[src/rtl/axis_pkt_gen_if.sv]
// AXI-Stream style payload/handshake bundle between the packet generator and its sink.
interface axis_pkt_gen_if #(
  parameter int unsigned DSIZE = 8
);
  logic [DSIZE-1:0] axis_tdata;
  logic             axis_tvalid;
  logic             axis_tready;
  logic             axis_tlast;

  modport master (
    output axis_tdata,
    output axis_tvalid,
    output axis_tlast,
    input  axis_tready
  );

  modport slave (
    input  axis_tdata,
    input  axis_tvalid,
    input  axis_tlast,
    output axis_tready
  );
endinterface

[src/rtl/axis_pkt_gen.sv]
// Packet generator: emits counting-pattern packets of pkt_len beats, optionally
// separated by gap_len idle cycles. Build macro AXIS_PKT_GEN_GAP_EN enables the
// inter-packet GAP state; without it gap_len is ignored and packets run back-to-back.
module axis_pkt_gen #(
  parameter int unsigned DSIZE = 8,
  parameter int unsigned LSIZE = 10,
  parameter int unsigned GSIZE = 8
) (
  input  logic              clock,
  input  logic              rst_n,
  input  logic              enable,
  input  logic [LSIZE-1:0]  pkt_len,
  input  logic [GSIZE-1:0]  gap_len,
  axis_pkt_gen_if.master    axis,
  output logic [15:0]       pkt_cnt,
  output logic              busy
);

  localparam int unsigned CSIZE = 16;

`ifdef AXIS_PKT_GEN_GAP_EN
  typedef enum logic [1:0] {IDLE = 2'd0, SEND = 2'd1, GAP = 2'd2} state_t;
`else
  typedef enum logic [1:0] {IDLE = 2'd0, SEND = 2'd1} state_t;
`endif

  state_t           state_q, state_d;
  logic [LSIZE-1:0] beat_q, beat_d;
  logic [LSIZE-1:0] last_q, last_d;
  logic [CSIZE-1:0] pkt_cnt_q, pkt_cnt_d;
  logic [DSIZE-1:0] tdata_q, tdata_d;
  logic             tvalid_q, tvalid_d;
  logic             tlast_q, tlast_d;
  logic             busy_q, busy_d;
  logic             start;

`ifdef AXIS_PKT_GEN_GAP_EN
  logic [GSIZE-1:0] gap_q, gap_d;
  logic [GSIZE-1:0] gap_cnt_q, gap_cnt_d;
`else
  logic unused_gap_len;
  assign unused_gap_len = ^gap_len;
`endif

  // Next-state, counters and registered-output values
  always_comb begin
    state_d   = state_q;
    beat_d    = beat_q;
    last_d    = last_q;
    pkt_cnt_d = pkt_cnt_q;
    start     = 1'b0;
`ifdef AXIS_PKT_GEN_GAP_EN
    gap_d     = gap_q;
    gap_cnt_d = gap_cnt_q;
`endif

    case (state_q)
      IDLE: begin
        if (enable) start = 1'b1;
      end
      SEND: begin
        if (tvalid_q && axis.axis_tready) begin
          if (tlast_q) begin
            pkt_cnt_d = pkt_cnt_q + CSIZE'(1);
`ifdef AXIS_PKT_GEN_GAP_EN
            if (gap_q != '0) begin
              state_d   = GAP;
              gap_cnt_d = gap_q - GSIZE'(1);
            end else if (enable) begin
              start = 1'b1;
            end else begin
              state_d = IDLE;
            end
`else
            if (enable) start = 1'b1;
            else        state_d = IDLE;
`endif
          end else begin
            beat_d = beat_q + LSIZE'(1);
          end
        end
      end
`ifdef AXIS_PKT_GEN_GAP_EN
      GAP: begin
        if (gap_cnt_q == '0) begin
          if (enable) start = 1'b1;
          else        state_d = IDLE;
        end else begin
          gap_cnt_d = gap_cnt_q - GSIZE'(1);
        end
      end
`endif
      default: state_d = IDLE;
    endcase

    // Latch point: capture length (0 treated as 1) and gap for the new packet
    if (start) begin
      state_d = SEND;
      beat_d  = '0;
      last_d  = (pkt_len == '0) ? '0 : pkt_len - LSIZE'(1);
`ifdef AXIS_PKT_GEN_GAP_EN
      gap_d   = gap_len;
`endif
    end

    tvalid_d = (state_d == SEND);
    tdata_d  = tvalid_d ? DSIZE'(beat_d) : '0;
    tlast_d  = tvalid_d && (beat_d == last_d);
    busy_d   = (state_d != IDLE);
  end

  // State and output registers, cleared asynchronously so reset aborts a packet at once
  always_ff @(posedge clock or negedge rst_n) begin
    if (!rst_n) begin
      state_q   <= IDLE;
      beat_q    <= '0;
      last_q    <= '0;
      pkt_cnt_q <= '0;
      tdata_q   <= '0;
      tvalid_q  <= 1'b0;
      tlast_q   <= 1'b0;
      busy_q    <= 1'b0;
`ifdef AXIS_PKT_GEN_GAP_EN
      gap_q     <= '0;
      gap_cnt_q <= '0;
`endif
    end else begin
      state_q   <= state_d;
      beat_q    <= beat_d;
      last_q    <= last_d;
      pkt_cnt_q <= pkt_cnt_d;
      tdata_q   <= tdata_d;
      tvalid_q  <= tvalid_d;
      tlast_q   <= tlast_d;
      busy_q    <= busy_d;
`ifdef AXIS_PKT_GEN_GAP_EN
      gap_q     <= gap_d;
      gap_cnt_q <= gap_cnt_d;
`endif
    end
  end

  assign axis.axis_tdata  = tdata_q;
  assign axis.axis_tvalid = tvalid_q;
  assign axis.axis_tlast  = tlast_q;
  assign pkt_cnt          = pkt_cnt_q;
  assign busy             = busy_q;

endmodule

[src/flat_wrapper.sv]
// flat-port wrapper written by rule: the top's interface ports become plain ports
module axis_pkt_gen_flat 
#(
  parameter int unsigned DSIZE = 8,
  parameter int unsigned LSIZE = 10,
  parameter int unsigned GSIZE = 8
)
  (clock, rst_n, enable, pkt_len, gap_len, pkt_cnt, busy, axis_axis_tdata, axis_axis_tvalid, axis_axis_tlast, axis_axis_tready);
  axis_pkt_gen_if #(.DSIZE(DSIZE)) axis_i ();
  input  logic clock;
  input  logic rst_n;
  input  logic enable;
  input  logic [LSIZE-1:0] pkt_len;
  input  logic [GSIZE-1:0] gap_len;
  output logic [15:0] pkt_cnt;
  output logic busy;
  output wire logic [$bits(axis_i.axis_tdata)-1:0] axis_axis_tdata;
  output wire logic [$bits(axis_i.axis_tvalid)-1:0] axis_axis_tvalid;
  output wire logic [$bits(axis_i.axis_tlast)-1:0] axis_axis_tlast;
  input wire logic [$bits(axis_i.axis_tready)-1:0] axis_axis_tready;
  assign axis_axis_tdata = axis_i.axis_tdata;
  assign axis_axis_tvalid = axis_i.axis_tvalid;
  assign axis_axis_tlast = axis_i.axis_tlast;
  assign axis_i.axis_tready = axis_axis_tready;
  axis_pkt_gen #(.DSIZE(DSIZE), .LSIZE(LSIZE), .GSIZE(GSIZE)) u_core (.clock(clock), .rst_n(rst_n), .enable(enable), .pkt_len(pkt_len), .gap_len(gap_len), .axis(axis_i), .pkt_cnt(pkt_cnt), .busy(busy));
endmodule
[config.mk]
export PLATFORM = asap7
export DESIGN_NAME = axis_pkt_gen_flat
export DESIGN_NICKNAME = d
export VERILOG_FILES = /design/src/rtl/axis_pkt_gen_if.sv /design/src/rtl/axis_pkt_gen.sv /design/src/flat_wrapper.sv
export SDC_FILE = /design/constraint.sdc
export NUM_CORES = 1
export LEC_CHECK = 0
export BUFFER_PORTS_ARGS = -buffer_cell BUFx4_ASAP7_75t_R
export CAP_MARGIN = 20
export CORE_UTILIZATION = 60
export CORNER = TC
export DETAILED_ROUTE_END_ITERATION = 8
export HOLD_SLACK_MARGIN = 5.0
export PLACE_DENSITY = 0.9
export SLEW_MARGIN = 30
export SYNTH_ARGS = -nofsm -noshare
export SYNTH_HDL_FRONTEND = slang
export SYNTH_SLANG_ARGS = --single-unit
export TNS_END_PERCENT = 100
[constraint.sdc]
# times in ps, capacitances in fF
create_clock -name clock -period 570 [get_ports clock]
set_clock_uncertainty 10 [all_clocks]
set_input_delay 114 -clock clock [delete_from_list [all_inputs] [get_ports clock]]
set_output_delay 114 -clock clock [all_outputs]
set_load 0.5 [all_outputs]
[asap7_excerpts/config.mk]
# Excerpt of asap7/config.mk
# A value set with ?= is a default, which the design's own settings replace.
export DONT_USE_CELLS          = *x1p*_ASAP7* *xp*_ASAP7*
export DONT_USE_CELLS          += SDF* ICG*
export IO_PLACER_H             ?= M4
export IO_PLACER_V             ?= M5
export MIN_ROUTING_LAYER       ?= M2
export MIN_CLK_ROUTING_LAYER   ?= M4
export MAX_ROUTING_LAYER       ?= M7
[asap7_excerpts/tech.lef]
# Excerpt of asap7/lef/asap7_tech_1x_201209.lef
LAYER M1
  TYPE ROUTING ;
  DIRECTION VERTICAL ;
  PITCH 0.036 ;
  WIDTH 0.018 ;
END M1
LAYER M2
  TYPE ROUTING ;
  DIRECTION HORIZONTAL ;
  WIDTH 0.018 ;
  PITCH 0.045 0.036 ;
END M2
LAYER M3
  TYPE ROUTING ;
  DIRECTION VERTICAL ;
  PITCH 0.036 ;
  WIDTH 0.018 ;
END M3
LAYER M4
  TYPE ROUTING ;
  DIRECTION HORIZONTAL ;
  PITCH 0.048 ;
  WIDTH 0.024 ;
END M4
LAYER M5
  TYPE ROUTING ;
  DIRECTION VERTICAL ;
  PITCH 0.048 ;
  WIDTH 0.024 ;
END M5
LAYER M6
  TYPE ROUTING ;
  DIRECTION HORIZONTAL ;
  PITCH 0.064 ;
  WIDTH 0.032 ;
END M6
LAYER M7
  TYPE ROUTING ;
  DIRECTION VERTICAL ;
  PITCH 0.064 ;
  WIDTH 0.032 ;
  TYPE ROUTING ;
  DIRECTION VERTICAL ;
END M7
# Excerpt of asap7/lef/asap7sc7p5t_28_R_1x_220121a.lef
SITE asap7sc7p5t
  CLASS CORE ;
  SIZE 0.054 BY 0.270 ;
END asap7sc7p5t
[asap7_excerpts/setRC.tcl]
# Excerpt of asap7/setRC.tcl
# Resistance in kohm and capacitance in fF, per um of wire. Final timing uses extracted values instead.
set_layer_rc -layer M2 -resistance 4.62311E-02 -capacitance 1.84542E-01
set_layer_rc -layer M3 -resistance 3.63251E-02 -capacitance 1.53955E-01
set_layer_rc -layer M4 -resistance 2.03083E-02 -capacitance 1.89434E-01
set_layer_rc -layer M5 -resistance 1.93005E-02 -capacitance 1.71593E-01
set_layer_rc -layer M6 -resistance 1.18619E-02 -capacitance 1.76146E-01
set_layer_rc -layer M7 -resistance 1.25311E-02 -capacitance 1.47030E-01
set_wire_rc -signal -resistance 3.23151E-02 -capacitance 1.73323E-01
set_wire_rc -clock -resistance 5.13971E-02 -capacitance 1.44549E-01
[asap7_excerpts/cells.lib]
/* Parts of the Liberty data used for synthesis and timing (excerpt, values as in the source).
   Cells: for some kinds of gate, the type with the most instances after synthesis of the first run.
   It also covers part of the worst setup path after layout of the first run. Delay tables are given
   for some arcs of that path. Of an arc's conditions, only those that set its delay on the path are
   kept. The other tables are samples, cut to their first index points. All files have the units and
   conditions of the first. Other cells, attributes and tables are omitted. */
/* asap7/lib/NLDM/asap7sc7p5t_INVBUF_RVT_TT_nldm_220122.lib.gz */
library (asap7sc7p5t_INVBUF_RVT_TT_nldm_211120) {
  delay_model : table_lookup;
  capacitive_load_unit (1,ff);
  leakage_power_unit : "1pW";
  time_unit : "1ps";
  voltage_unit : "1V";
  nom_temperature : 25;
  nom_voltage : 0.7;
  operating_conditions (PVT_0P7V_25C) {
    process : 1;
    temperature : 25;
    voltage : 0.7;
  }
  cell (INVx1_ASAP7_75t_R) {
    area : 0.04374;
    leakage_power () {
      value : 51.1588;
    }
    pin (Y) {
      direction : output;
      function : "!A";
      max_capacitance : 46.08;
    }
    pin (A) {
      direction : input;
      capacitance : 0.619928;
    }
  }
}
/* asap7/lib/NLDM/asap7sc7p5t_OA_RVT_TT_nldm_211120.lib.gz */
library (asap7sc7p5t_OA_RVT_TT_nldm_211120) {
  cell (OAI21x1_ASAP7_75t_R) {
    area : 0.11664;
    leakage_power () {
      value : 140.085;
    }
    pin (Y) {
      direction : output;
      function : "(!A1 * !A2) + (!B)";
      max_capacitance : 46.08;
    }
    pin (A1) {
      direction : input;
      capacitance : 1.1124;
    }
    pin (A2) {
      direction : input;
      capacitance : 0.952497;
    }
    pin (B) {
      direction : input;
      capacitance : 1.25069;
    }
  }
}
/* asap7/lib/NLDM/asap7sc7p5t_SEQ_RVT_TT_nldm_220123.lib */
library (asap7sc7p5t_SEQ_RVT_TT_nldm_220123) {
  lu_table_template (delay_template_7x7) {
    variable_1 : input_net_transition;
    variable_2 : total_output_net_capacitance;
  }
  power_lut_template (passive_power_template_7x1) {
    variable_1 : input_transition_time;
  }
  cell (DFFASRHQNx1_ASAP7_75t_R) {
    area : 0.37908;
    leakage_power () {
      value : 288.555;
    }
    pin (QN) {
      direction : output;
      function : "IQN";
      max_capacitance : 46.08;
      timing () {
        related_pin : "CLK";
        timing_sense : non_unate;
        timing_type : rising_edge;
        cell_fall (delay_template_7x7) {
          index_1 ("5, 10, 20, 40, 80, 160, 320");
          index_2 ("0.72, 1.44, 2.88, 5.76, 11.52, 23.04, 46.08");
          values ( \
            "52.3163, 58.133, 67.2161, 80.6453, 102.26, 141.037, 216.121", \
            "54.0278, 59.8579, 68.9454, 82.3745, 103.994, 142.767, 217.848", \
            "57.3852, 63.2169, 72.3062, 85.7377, 107.359, 146.133, 221.215", \
            "63.0432, 68.8819, 77.9739, 91.4094, 113.046, 151.79, 226.828", \
            "71.2421, 77.1001, 86.1947, 99.6339, 121.274, 160.028, 235.072", \
            "82.509, 88.3227, 97.4044, 110.844, 132.466, 171.227, 246.26", \
            "97.6352, 103.419, 112.47, 125.896, 147.549, 186.348, 261.403" \
          );
        }
      }
    }
    pin (CLK) {
      direction : input;
      capacitance : 0.462899;
      internal_power () {
        when : "(!D * !RESETN * !SETN * !QN)";
        rise_power (passive_power_template_7x1) {
          index_1 ("5, 10");
          values ( \
            "0.267014, 0.264108" \
          );
        }
      }
    }
    pin (D) {
      direction : input;
      capacitance : 0.561679;
    }
    pin (RESETN) {
      direction : input;
      capacitance : 0.73979;
    }
    pin (SETN) {
      direction : input;
      capacitance : 1.07945;
    }
    ff (IQN,IQNN) {
      clear : "!SETN";
      clocked_on : "CLK";
      next_state : "!D";
      preset : "!RESETN";
    }
  }
}
/* asap7/lib/NLDM/asap7sc7p5t_SIMPLE_RVT_TT_nldm_211120.lib.gz */
library (asap7sc7p5t_SIMPLE_RVT_TT_nldm_211120) {
  lu_table_template (delay_template_7x7_x1) {
    variable_1 : input_net_transition;
    variable_2 : total_output_net_capacitance;
  }
  cell (OR4x1_ASAP7_75t_R) {
    area : 0.10206;
    leakage_power () {
      value : 88.8269;
    }
    pin (Y) {
      direction : output;
      function : "(A) + (B) + (C) + (D)";
      max_capacitance : 46.08;
      timing () {
        related_pin : "D";
        timing_sense : positive_unate;
        timing_type : combinational;
        cell_fall (delay_template_7x7_x1) {
          index_1 ("5, 10, 20, 40, 80, 160, 320");
          index_2 ("0.72, 1.44, 2.88, 5.76, 11.52, 23.04, 46.08");
          values ( \
            "36.674, 40.7448, 47.3437, 58.3922, 78.1093, 115.792, 190.54", \
            "37.6846, 41.7428, 48.3407, 59.393, 79.099, 116.809, 191.546", \
            "39.549, 43.6281, 50.2253, 61.2706, 80.98, 118.685, 193.412", \
            "42.9612, 47.0284, 53.5922, 64.6341, 84.3385, 122.039, 196.768", \
            "47.8582, 52.0525, 58.8766, 70.0989, 89.9795, 127.712, 202.461", \
            "54.7942, 59.236, 66.3184, 77.8726, 98.0583, 136.125, 210.858", \
            "65.7483, 70.5089, 78.165, 90.1969, 110.737, 148.931, 224.166" \
          );
        }
      }
    }
    pin (A) {
      direction : input;
      capacitance : 0.596175;
    }
    pin (B) {
      direction : input;
      capacitance : 0.551855;
    }
    pin (C) {
      direction : input;
      capacitance : 0.547777;
    }
    pin (D) {
      direction : input;
      capacitance : 0.567232;
    }
  }
  cell (XNOR2x2_ASAP7_75t_R) {
    area : 0.16038;
    leakage_power () {
      value : 236.537;
    }
    pin (Y) {
      direction : output;
      function : "(A * B) + (!A * !B)";
      max_capacitance : 92.16;
      timing () {
        related_pin : "B";
        timing_sense : positive_unate;
        timing_type : combinational;
        when : "A";
        cell_rise (delay_template_7x7_x1) {
          index_1 ("5, 10, 20, 40, 80, 160, 320");
          index_2 ("1.44, 2.88, 5.76, 11.52, 23.04, 46.08, 92.16");
          values ( \
            "22.3553, 26.1395, 32.61, 44.4656, 67.4577, 113.131, 204.299", \
            "23.8582, 27.6292, 34.0974, 45.9548, 68.9524, 114.627, 205.796", \
            "27.1661, 30.9165, 37.3785, 49.2335, 72.2339, 117.911, 209.079", \
            "33.0188, 36.8211, 43.2759, 55.1543, 78.1709, 123.862, 215.042", \
            "41.1439, 45.0216, 51.5942, 63.5779, 86.7565, 132.376, 223.508", \
            "52.2915, 56.4018, 63.1445, 75.1174, 98.0915, 144.059, 235.277", \
            "66.4744, 71.0558, 78.2856, 90.4357, 113.369, 159.322, 250.654" \
          );
        }
      }
    }
    pin (A) {
      direction : input;
      capacitance : 0.972655;
    }
    pin (B) {
      direction : input;
      capacitance : 0.940348;
    }
  }
}
# Use of the excerpt's cells after synthesis of the first run
synth_cell_usage:
  columns: ["cell", "count", "total_area_um2"]
  rows:
  - ["DFFASRHQNx1", 46, 17.438]
  - ["INVx1", 33, 1.443]
  - ["XNOR2x2", 21, 3.368]
  - ["OR4x1", 15, 1.531]
  - ["OAI21x1", 14, 1.633]
  - ["other types (23)", 96, 9.885]
  - ["all cells", 225, 35.298]

# Worst setup path after layout of the first run, arc by arc
# Extracted parasitics: loads include the wires, and delays are computed at the effective capacitance, not at the whole load.
layout_path_start:
  path_type: "flip-flop to flip-flop"
  launch_clk_at_ps: 54.8
layout_path_arcs:
  columns: ["cell", "pins", "edge_in_out", "wire_delay_in_ps", "input_slew_ps", "load_fF", "cell_delay_ps", "out_arrival_ps"]
  rows:
  - ["DFFASRHQNx1", "CLK to QN", "rise to fall", 0.0, 38.9, 5.19, 88.2, 142.9]
  - ["OR2x2", "A to Y", "fall to fall", 0.5, 55.3, 1.31, 34.2, 177.6]
  - ["OR5x1", "E to Y", "fall to fall", 0.1, 11.7, 2.97, 58.9, 236.6]
  - ["OR5x1", "E to Y", "fall to fall", 0.5, 33.4, 2.65, 61.1, 298.2]
  - ["OR4x1", "D to Y", "fall to fall", 0.2, 30.9, 2.44, 49.9, 348.3]
  - ["OR5x1", "E to Y", "fall to fall", 0.3, 26.8, 2.00, 56.8, 405.4]
  - ["NOR2x1", "B to Y", "fall to rise", 0.1, 26.2, 1.09, 15.3, 420.8]
  - ["XNOR2x2", "B to Y", "rise to rise", 0.1, 18.2, 0.92, 25.2, 446.1]
layout_capture:
  t_arrival_ps: 446.2
  required_ps: 598.8
  setup_slack_ps: 152.7

==> flow_metrics.tcl, run 1 <==
set metrics [dict create \
    status "finished, final reports clean" \
    wl_per_cell_um 1.53 \
    fillerInstances 264 \
    coreArea_sq_um 57.6 \
    cts_resized 0 \
    worstPathCellList "OR2x2, OR5x1, OR5x1, OR4x1, OR5x1, NOR2x1, XNOR2x2" \
    path_delay_family "simple AND/OR/NAND/NOR gates" \
    num_vias 2225 \
    wl_um 562 \
    hold_buffers 0 \
    slew_viol_final 0 \
    worstHoldPathCells 1 \
    viasPerCell 6.06 \
    grt-ovfl-total 0 \
    cts-root-buf "BUFx2" \
    critPathBufInv 0 \
    hold_violations 0 \
    wl_m3_um 302 \
    cp.arrival_ps 446 \
    dr.pass1.iters 4 \
    htreeDepth 2 \
    min_from "u_core.last_q[7]$_DFF_PN0_" \
    drc 0 \
    hpwl_um 456 \
    setup.worst_path.start_class "flop" \
    die_height_um 9.67 \
    grt_pass1_wl_um 919 \
    slew_headroom_pct 61.9 \
    cts_made_buffers 5 \
    seq_area_sq_um 17.4 \
    seq_area_frac_synth_pct 49.4 \
    nets 332 \
    crit_start "u_core.axis.axis_tlast$_DFF_PN0_" \
    synth_common_cells "46 x DFFASRHQNx1, 33 x INVx1, 21 x XNOR2x2, 15 x OR4x1, 14 x OAI21x1" \
    reg2reg_depth 7 \
    multi_input_area_sq_um 15.6 \
    drt_iter0_drc 38 \
    synthFlopType "DFFASRHQNx1" \
    finalInstanceArea_sq_um 43.2 \
    cts_tree "done" \
    placed_cells 359 \
    syn_area_sq_um 35.3 \
    final-setup-viol-count 0 \
    cp_max_fo 6 \
    drv_cap 0 \
    peakVddDrop_mv 1.84 \
    path_clk_slew_ps 42 \
    cts_sinks 46 \
    die_w_um 9.67 \
    drive_above_1_share_pct 33.1 \
    path_class "flop to flop" \
    clock_latency_ps 56 \
    synthToLayoutAreaGrowth_pct 22.3 \
    grt_max_degree 47 \
    postSynth.asyncResetShare_pct 100 \
    grtUsageTotal_pct 7.84 \
    synth.avg_cell_area_sq_um 0.157 \
    pwr_density_cell_mw_per_mm2 7000 \
    synth_cell_types 28 \
    max_freq_mhz 2400 \
    postCtsSetupBuffers 0 \
    synth.most_common_cell "DFFASRHQNx1" \
    ys_warn_count 1 \
    crit_cells 7 \
    clock_path_buffers 2 \
    finalWeightedCongestion 0.537 \
    grt_pass1_vias 2111 \
    port_buffers 40 \
    slowest_delay_ps 88 \
    hp-class "flop to flop" \
    final_cells 367 \
    fin_crit_sh_pct 73.2 \
    rsz0062_at_grt "no" \
    initial_core_util_pct 61.3 \
    ant_nets 0 \
    place_area_sq_um 42.3 \
    wl_m2_um 182 \
    synthCells 225 \
    p_leak_nw 29.2 \
    whs_ps 43.4 \
    worst_pin_slew_ps 122 \
    crit_path_end_kind "flop" \
    cp_common_cell "OR5x1" \
    crit_slowest_cell "DFFASRHQNx1" \
    dieArea_sq_um 93.5 \
    synth.top_cell.area_share_pct 49.4 \
    required_ps 599 \
    layout_min_cycle_time_ps 417 \
    wl_m4_um 61 \
    synth.top_cells.by_area "DFFASRHQNx1 49%, XNOR2x2 9.5%, OAI21x1 4.6%, OR4x1 4.3%, INVx1 4.1%" \
    rows 28 \
    finalPower_w 0.000302 \
    ioPinCount 49 \
    yosysTopAreaCell "DFFASRHQNx1" \
    synth_seq_cells 46 \
    num_antenna_cells 0 \
    r2r_start "u_core.axis.axis_tlast$_DFF_PN0_" \
    fin_setup_tns_ps 0 \
]
cells in the final DEF, fill, tap and decap left out:
cell type,count
OA21x2,5
OR3x1,13
AND3x1,8
XOR2x2,7
AND4x2,1
BUFx2,5
AND4x1,3
XNOR2x2,21
OR4x1,15
AO21x1,5
AND5x2,1
INVx2,2
OR2x2,5
INVx3,1
NOR2x1,6
OAI22x1,5
OR2x4,1
OR5x1,5
OAI21x1,14
BUFx10,2
NAND2x1,6
OA211x2,1
NOR3x1,1
DFFASRHQNx1,46
AOI21x1,1
INVx1,33
AOI211x1,1
AND2x2,11
BUFx4,40
TIEHIx1,46
final timing paths:
kind,slack [ps],endpoint
hold reg to reg,43,u_core.last_q[7]$_DFF_PN0_
setup / recovery,153,u_core.pkt_cnt[15]$_DFFE_PN0P_
setup reg to reg,153,u_core.pkt_cnt[15]$_DFFE_PN0P_
hold / removal,43,u_core.last_q[7]$_DFF_PN0_
min in group asynchronous,52,u_core.last_q[6]$_DFF_PN0_
max in group asynchronous,454,u_core.last_q[1]$_DFF_PN0_
kinds of logic after synthesis:
logic type	count (synthesis)	synth area share (%)
xor+xnor	28	12.7
other cells	1	0.124
compound gates	32	10.5
flops	46	49.4
simple gates	76	20.9
buf+inv	42	6.28
state kept, by name (all words and copies together) (netlist names):
signal	flops
u_core.axis.axis_tlast	1
u_core.last_q	10
u_core.beat_q	10
u_core.pkt_cnt	16
u_core.state_q	1
u_core.axis.axis_tdata	8
through the flow:
stage          setup WS (ps)  utilization, %
5_1_grt                  145            75.0
3_5_place_dp             117            73.5
3_3_place_gp             120            73.5
4_1_cts                  153            75.0
2_1_floorplan            164               -
6_report                 153            75.0
where the power goes:
group | switching, W | leakage [nW] | total (W) | internal [W]
registers | 0.0000166 | 8.46 | 0.000136 | 0.000119
clock network | 0.0000296 | 1.03 | 0.0000539 | 0.0000243
logic | 0.0000459 | 19.7 | 0.000113 | 0.0000670
cell type report:
type | instances | share of cell area, %
clock buffer | 7 | 1.79
clock inverter | 1 | 0.169
inverter | 35 | 3.61
multi-input combinational | 136 | 36.1
sequential | 46 | 40.4
tap | 56 | 3.78
tie | 46 | 4.66
timing repair buffer | 40 | 9.46
metal layers:
metal / vias up / part of all wire, % / global-route usage, %
M1: 872 / - / -
M2: 1219 / 32 / 15.8
M3: 117 / 54 / 17.0
M4: 17 / 11 / 3.27
M5: 0 / 2.7 / 2.18
M6: 0 / 0 / 0
M7: - / 0 / 0
Note: power is estimated with default switching activity, not from simulation.
==> inputs of run 2 (changes only) <==
--- a/config.mk
+++ b/config.mk
@@ -5,13 +5,14 @@
 export SDC_FILE = /design/constraint.sdc
 export NUM_CORES = 1
 export LEC_CHECK = 0
+export ABC_AREA = 1
 export BUFFER_PORTS_ARGS = -buffer_cell BUFx4_ASAP7_75t_R
 export CAP_MARGIN = 20
-export CORE_UTILIZATION = 60
+export CORE_UTILIZATION = 57
 export CORNER = TC
 export DETAILED_ROUTE_END_ITERATION = 8
 export HOLD_SLACK_MARGIN = 5.0
-export PLACE_DENSITY = 0.9
+export PLACE_DENSITY = 0.85
 export SLEW_MARGIN = 30
 export SYNTH_ARGS = -nofsm -noshare
 export SYNTH_HDL_FRONTEND = slang
==> constraint.sdc (replaced) <==
# times in ps, capacitances in fF
create_clock -name clock -period 390 [get_ports clock]
set_clock_uncertainty 10 [all_clocks]
set_input_delay 78 -clock clock [delete_from_list [all_inputs] [get_ports clock]]
set_output_delay 78 -clock clock [all_outputs]
set_load 0.5 [all_outputs]
==> flow_metrics.tcl, run 2 <==
set metrics [dict create \
    seq_area_frac_synth_pct 42.9 \
    finalPower_w 0.000516 \
    final-setup-viol-count 0 \
    synth_seq_cells 46 \
    cts_sinks 46 \
    hold_buffers 0 \
    num_vias 2456 \
    synth_comb_area_leader "simple AND/OR/NAND/NOR gates" \
    dr.pass1.iters 2 \
    worst_slack_ps 32.3 \
    worst_pin_slew_ps 129 \
    rsz0062_at_grt "no" \
    synth_xor_area_share_pct 8.40 \
    die_height_um 10.4 \
    hpwl_um 493 \
    synth_cell_types 32 \
    crit_path_end_kind "flop" \
    nets 395 \
    synth_fa_ha_area_share_pct 0 \
    initial_core_util_pct 59.9 \
    peakVddDrop_mv 2.99 \
    seq_area_sq_um 17.4 \
    ioPinCount 49 \
    syn_area_sq_um 40.6 \
    coreArea_sq_um 67.8 \
    cp.arrival_ps 394 \
    grt_pass1_wl_um 1040 \
    synthCells 285 \
    fin_setup_tns_ps 0 \
    grtUsageTotal_pct 7.23 \
    yosysTopAreaCell "DFFASRHQNx1" \
    drc 0 \
    hold_violations 0 \
    drv_cap 0 \
    drt_iter0_drc 99 \
    slew_headroom_pct 59.5 \
    place_ws_ps 27.1 \
    yosys.area_share.simple_pct 30.6 \
    fillerInstances 366 \
    synthFlopType "DFFASRHQNx1" \
    cts_made_buffers 5 \
    whs_ps 17.6 \
    port_buffers 40 \
    ant_nets 0 \
    postCtsSetupBuffers 0 \
    cts-root-buf "BUFx2" \
    path_clk_slew_ps 45 \
    layout_min_cycle_time_ps 358 \
    multi_input_area_sq_um 19.7 \
    path_class "flop to flop" \
    cts_resized 0 \
    largest_reg_flops 16 \
    fin_util_pct 71.5 \
    mostFrequentLayoutCell "INVx1" \
    cp_max_fo 16 \
    status "finished, final reports clean" \
    p_leak_nw 36.3 \
    dieArea_sq_um 109 \
    postSynth.asyncResetShare_pct 100 \
    synth.most_common_cell "INVx1" \
    cts_tree "done" \
    viasPerCell 5.66 \
    required_ps 427 \
    num_antenna_cells 0 \
    grt-ovfl-total 0 \
    synth.avg_cell_area_sq_um 0.142 \
    ys_warn_count 1 \
    synth.top_cell.area_share_pct 42.9 \
    slew_viol_final 0 \
    clock_latency_ps 57 \
    clock_path_buffers 2 \
    synth_compound_area_share_pct 9.55 \
    htreeDepth 2 \
    hp-class "input pin to async pin" \
    grt_pass1_vias 2426 \
    fin_crit_sh_pct 91.7 \
    wl_um 603 \
    finalWeightedCongestion 0.539 \
    rows 30 \
    grt_max_degree 47 \
    synth.top_cells.by_area "DFFASRHQNx1 43%, NOR2x1 7.5%, XOR2x2 7.1%, NAND2x1 6.7%, INVx1 5.5%" \
    max_freq_mhz 2800 \
    die_w_um 10.4 \
    synth_common_cells "51 x INVx1, 46 x DFFASRHQNx1, 35 x NOR2x1, 31 x NAND2x1, 18 x XOR2x2" \
    wl_per_cell_um 1.39 \
    drive_above_1_share_pct 27.0 \
    final_cell_mix "51 x INVx1, 46 x DFFASRHQNx1, 46 x TIEHIx1" \
    pwr_density_cell_mw_per_mm2 10600 \
    setup.worst_path.start_class "flop" \
    synthToLayoutAreaGrowth_pct 19.3 \
]
[run 2: kinds of logic after synthesis]
kind of cell	Yosys count
AOI/OAI and AO/OA	34
buffers and inverters	64
xor gates and xnor gates	21
and+or+nand+nor	119
other	1
DFF	46
[run 2: layout make-up]
cell class,count,share of cell area [%]
repair buffers,41,8.61
well taps,60,3.61
multi-input cells,174,40.7
inverters,59,5.69
clock inverters,3,0.512
tie cells,46,4.15
clock buffers,5,0.752
flip-flops and latches,46,36.0
[run 2: path summary, 6_finish.rpt]
kind,startpoint,endpoint,slack [ps],cells past startpoint
max reg2reg,u_core.state_q[0]$_DFF_PN0_,u_core.axis.axis_tlast$_DFF_PN0_,32,9
min,rst_n,u_core.last_q[8]$_DFF_PN0_,18,1
max in group asynchronous,rst_n,u_core.beat_q[4]$_DFF_PN0_,309,1
min in group clock,pkt_len[0],u_core.last_q[0]$_DFF_PN0_,41,4
min reg2reg,u_core.beat_q[2]$_DFF_PN0_,u_core.axis.axis_tdata[2]$_DFF_PN0_,61,2
max,u_core.state_q[0]$_DFF_PN0_,u_core.axis.axis_tlast$_DFF_PN0_,32,9
[run 2: critical path, stage by stage, from the launching register on]
cell and delay [ps]:
DFFASRHQNx1 93, AOI21x1 42, NOR2x2 38, INVx4 37, AND3x1 44, XOR2x1 27, NAND2x1 12, NOR2x1 17
NAND2x2 12, NOR2x2 9
[run 2: per-layer routing]
| metal | vias to the layer above | routed length, um | share of wire [%] | track usage (%) |
|---|---|---|---|---|
| M1 | 986 | - | - | - |
| M2 | 1344 | 213 | 35 | 14.5 |
| M3 | 106 | 327 | 54 | 16.0 |
| M4 | 20 | 46 | 7.6 | 2.53 |
| M5 | 0 | 16 | 2.7 | 2.10 |
| M6 | 0 | 0 | 0 | 0 |
| M7 | - | 0 | 0 | 0 |
[run 2: where the power goes]
part / leakage (nW) / internal, W / switching, W
Combinational: 27.4 / 0.000105 / 0.000132
Sequential: 8.23 / 0.000185 / 0.0000286
Clock: 0.622 / 0.0000168 / 0.0000480
Total: 36.3 / 0.000307 / 0.000208
[run 2: stage by stage]
step | instance area (sq um) | instances
final | 48.4 | 434
after detailed placement | 47.8 | 426
after global placement | 47.8 | 426
after floorplan | 42.6 | 330
after CTS | 48.4 | 434
after global routing | 48.4 | 434
==> inputs of run 3 (changes only) <==
--- a/config.mk
+++ b/config.mk
@@ -13,6 +13,7 @@
 export DETAILED_ROUTE_END_ITERATION = 8
 export HOLD_SLACK_MARGIN = 5.0
 export PLACE_DENSITY = 0.85
+export RECOVER_POWER = 100
 export SLEW_MARGIN = 30
 export SYNTH_ARGS = -nofsm -noshare
 export SYNTH_HDL_FRONTEND = slang
==> flow_metrics.tcl, run 3 (synthesized netlist as in run 2, its figures left out) <==
set metrics [dict create \
    largest_reg_flops 16 \
    p_leak_nw 35.8 \
    finalWeightedCongestion 0.539 \
    cts-root-buf "BUFx2" \
    placed_cells 426 \
    cts_sinks 46 \
    r2r_slack_ps 25 \
    setup.worst_path.start_class "flop" \
    wl_um 608 \
    coreArea_sq_um 67.8 \
    pwr_density_cell_mw_per_mm2 10700 \
    ioPinCount 49 \
    clock_path_buffers 2 \
    required_ps 423 \
    htreeDepth 2 \
    fin_crit_sh_pct 93.5 \
    critPathBufInv 1 \
    drv_cap 0 \
    final-setup-viol-count 0 \
    synthToLayoutAreaGrowth_pct 18.6 \
    wl_per_cell_um 1.40 \
    path_class "flop to flop" \
    num_vias 2477 \
    max_freq_mhz 2740 \
    worstPathCellList "INVx3, NAND2x1, NOR2x1, NAND2x1, NOR2x1, NAND2x2, NOR2x1, NAND3x1, NOR2x1, NAND2x1, XOR2x2" \
    grt_max_degree 47 \
    status "finished, final reports clean" \
    rsz0062_at_grt "no" \
    cts_made_buffers 5 \
    cts_tree "done" \
    grtUsageTotal_pct 7.23 \
    slew_headroom_pct 31.1 \
    viasPerCell 5.71 \
    slew_viol_final 0 \
    dieArea_sq_um 109 \
    path_clk_slew_ps 46 \
    die_height_um 10.4 \
    drt_iter0_drc 88 \
    final_cell_mix "53 x INVx1, 46 x DFFASRHQNx1, 46 x TIEHIx1" \
    die_w_um 10.4 \
    nets 395 \
    clock_latency_ps 57 \
    slowest_delay_ps 86 \
    dr.pass1.iters 2 \
    layout_min_cycle_time_ps 365 \
    path_delay_family "simple AND/OR/NAND/NOR gates" \
    worst_pin_slew_ps 220 \
    final_cells 434 \
    grt_pass1_vias 2426 \
    drive_above_1_share_pct 25.4 \
    cp_max_fo 6 \
    mostFrequentLayoutCell "INVx1" \
    hpwl_um 493 \
    hp-class "input pin to async pin" \
    postCtsSetupBuffers 0 \
    port_buffers 40 \
    crit_slowest_cell "DFFASRHQNx1" \
    num_antenna_cells 0 \
    grt-ovfl-total 0 \
    hold_violations 0 \
    grt_pass1_wl_um 1040 \
    fin_util_pct 71.0 \
    peakVddDrop_mv 2.98 \
    cp.arrival_ps 397 \
    rows 30 \
    drc 0 \
    fin_setup_tns_ps 0 \
    crit_path_end_kind "flop" \
    hold_buffers 0 \
    cts_resized 0 \
    initial_core_util_pct 59.9 \
    ant_nets 0 \
    cp_common_cell "NOR2x1" \
]
==> run 3: changes by cell type in the layout (fill, tap and decap cells not counted) <==
cell	before	now
NOR2x1	35	39
NOR2x2	8	4
BUFx2	5	7
INVx1	51	53
INVx2	5	3
BUFx3	1	0
BUFx4	40	39
==> run 3: layer usage <==
| layer | wire length [um] | up-vias | track usage, % |
|---|---|---|---|
| M4 | 44 | 20 | 2.53 |
| M2 | 219 | 1360 | 14.5 |
| M3 | 328 | 111 | 16.0 |
| M1 | - | 986 | - |
| M7 | 0 | - | 0 |
| M6 | 0 | 0 | 0 |
| M5 | 16 | 0 | 2.10 |
==> run 3: worst reg2reg max path, delay by kind of cell, from the launching register on <==
kind / cells / stage delay (ps)
xor gates and xnor gates: 1 / 24
and+or+nand+nor: 9 / 213
buffers and inverters: 1 / 16
DFF: 1 / 86
==> run 3: report_power, final <==
part           switching [W]  total (W)  internal, W
Sequential         0.0000285   0.000214     0.000185
Clock              0.0000482  0.0000651    0.0000168
Combinational       0.000131   0.000236     0.000105
==> run 3: worst paths after layout <==
| kind | from | end | depth (start not counted) |
|---|---|---|---|
| setup / recovery | u_core.state_q[0]$_DFF_PN0_ | u_core.pkt_cnt[11]$_DFFE_PN0P_ | 11 |
| hold / removal | rst_n | u_core.last_q[8]$_DFF_PN0_ | 1 |
| setup reg to reg | u_core.state_q[0]$_DFF_PN0_ | u_core.pkt_cnt[11]$_DFFE_PN0P_ | 11 |
| hold reg to reg | u_core.beat_q[2]$_DFF_PN0_ | u_core.axis.axis_tdata[2]$_DFF_PN0_ | 2 |
| max in group asynchronous | rst_n | u_core.beat_q[4]$_DFF_PN0_ | 1 |
| min in group clock | pkt_len[0] | u_core.last_q[0]$_DFF_PN0_ | 4 |
==> run 3: area by class of cell <==
cell class / count / area (sq um)
Fill cell: 372 / 19.7
Multi-Input combinational cell: 174 / 19.5
Sequential cell: 46 / 17.4
Timing Repair Buffer: 41 / 4.13
Inverter: 59 / 2.73
Tie cell: 46 / 2.01
Tap cell: 60 / 1.75
Clock buffer: 5 / 0.365
Clock inverter: 3 / 0.248
==> run 3: through the flow <==
step / instance area, sq um / total power, W / setup WS (ps) / hold WS [ps]
after CTS: 48.4 / 0.000518 / 33.1 / 22.7
final: 48.1 / 0.000515 / 25.5 / 37.0
after floorplan: 42.6 / 0.000413 / 62.3 / 46.8
after detailed placement: 47.8 / 0.000457 / 27.1 / 63.8
after global routing: 48.1 / 0.000533 / 11.3 / 39.8
after global placement: 47.8 / 0.000451 / 32.7 / 60.2
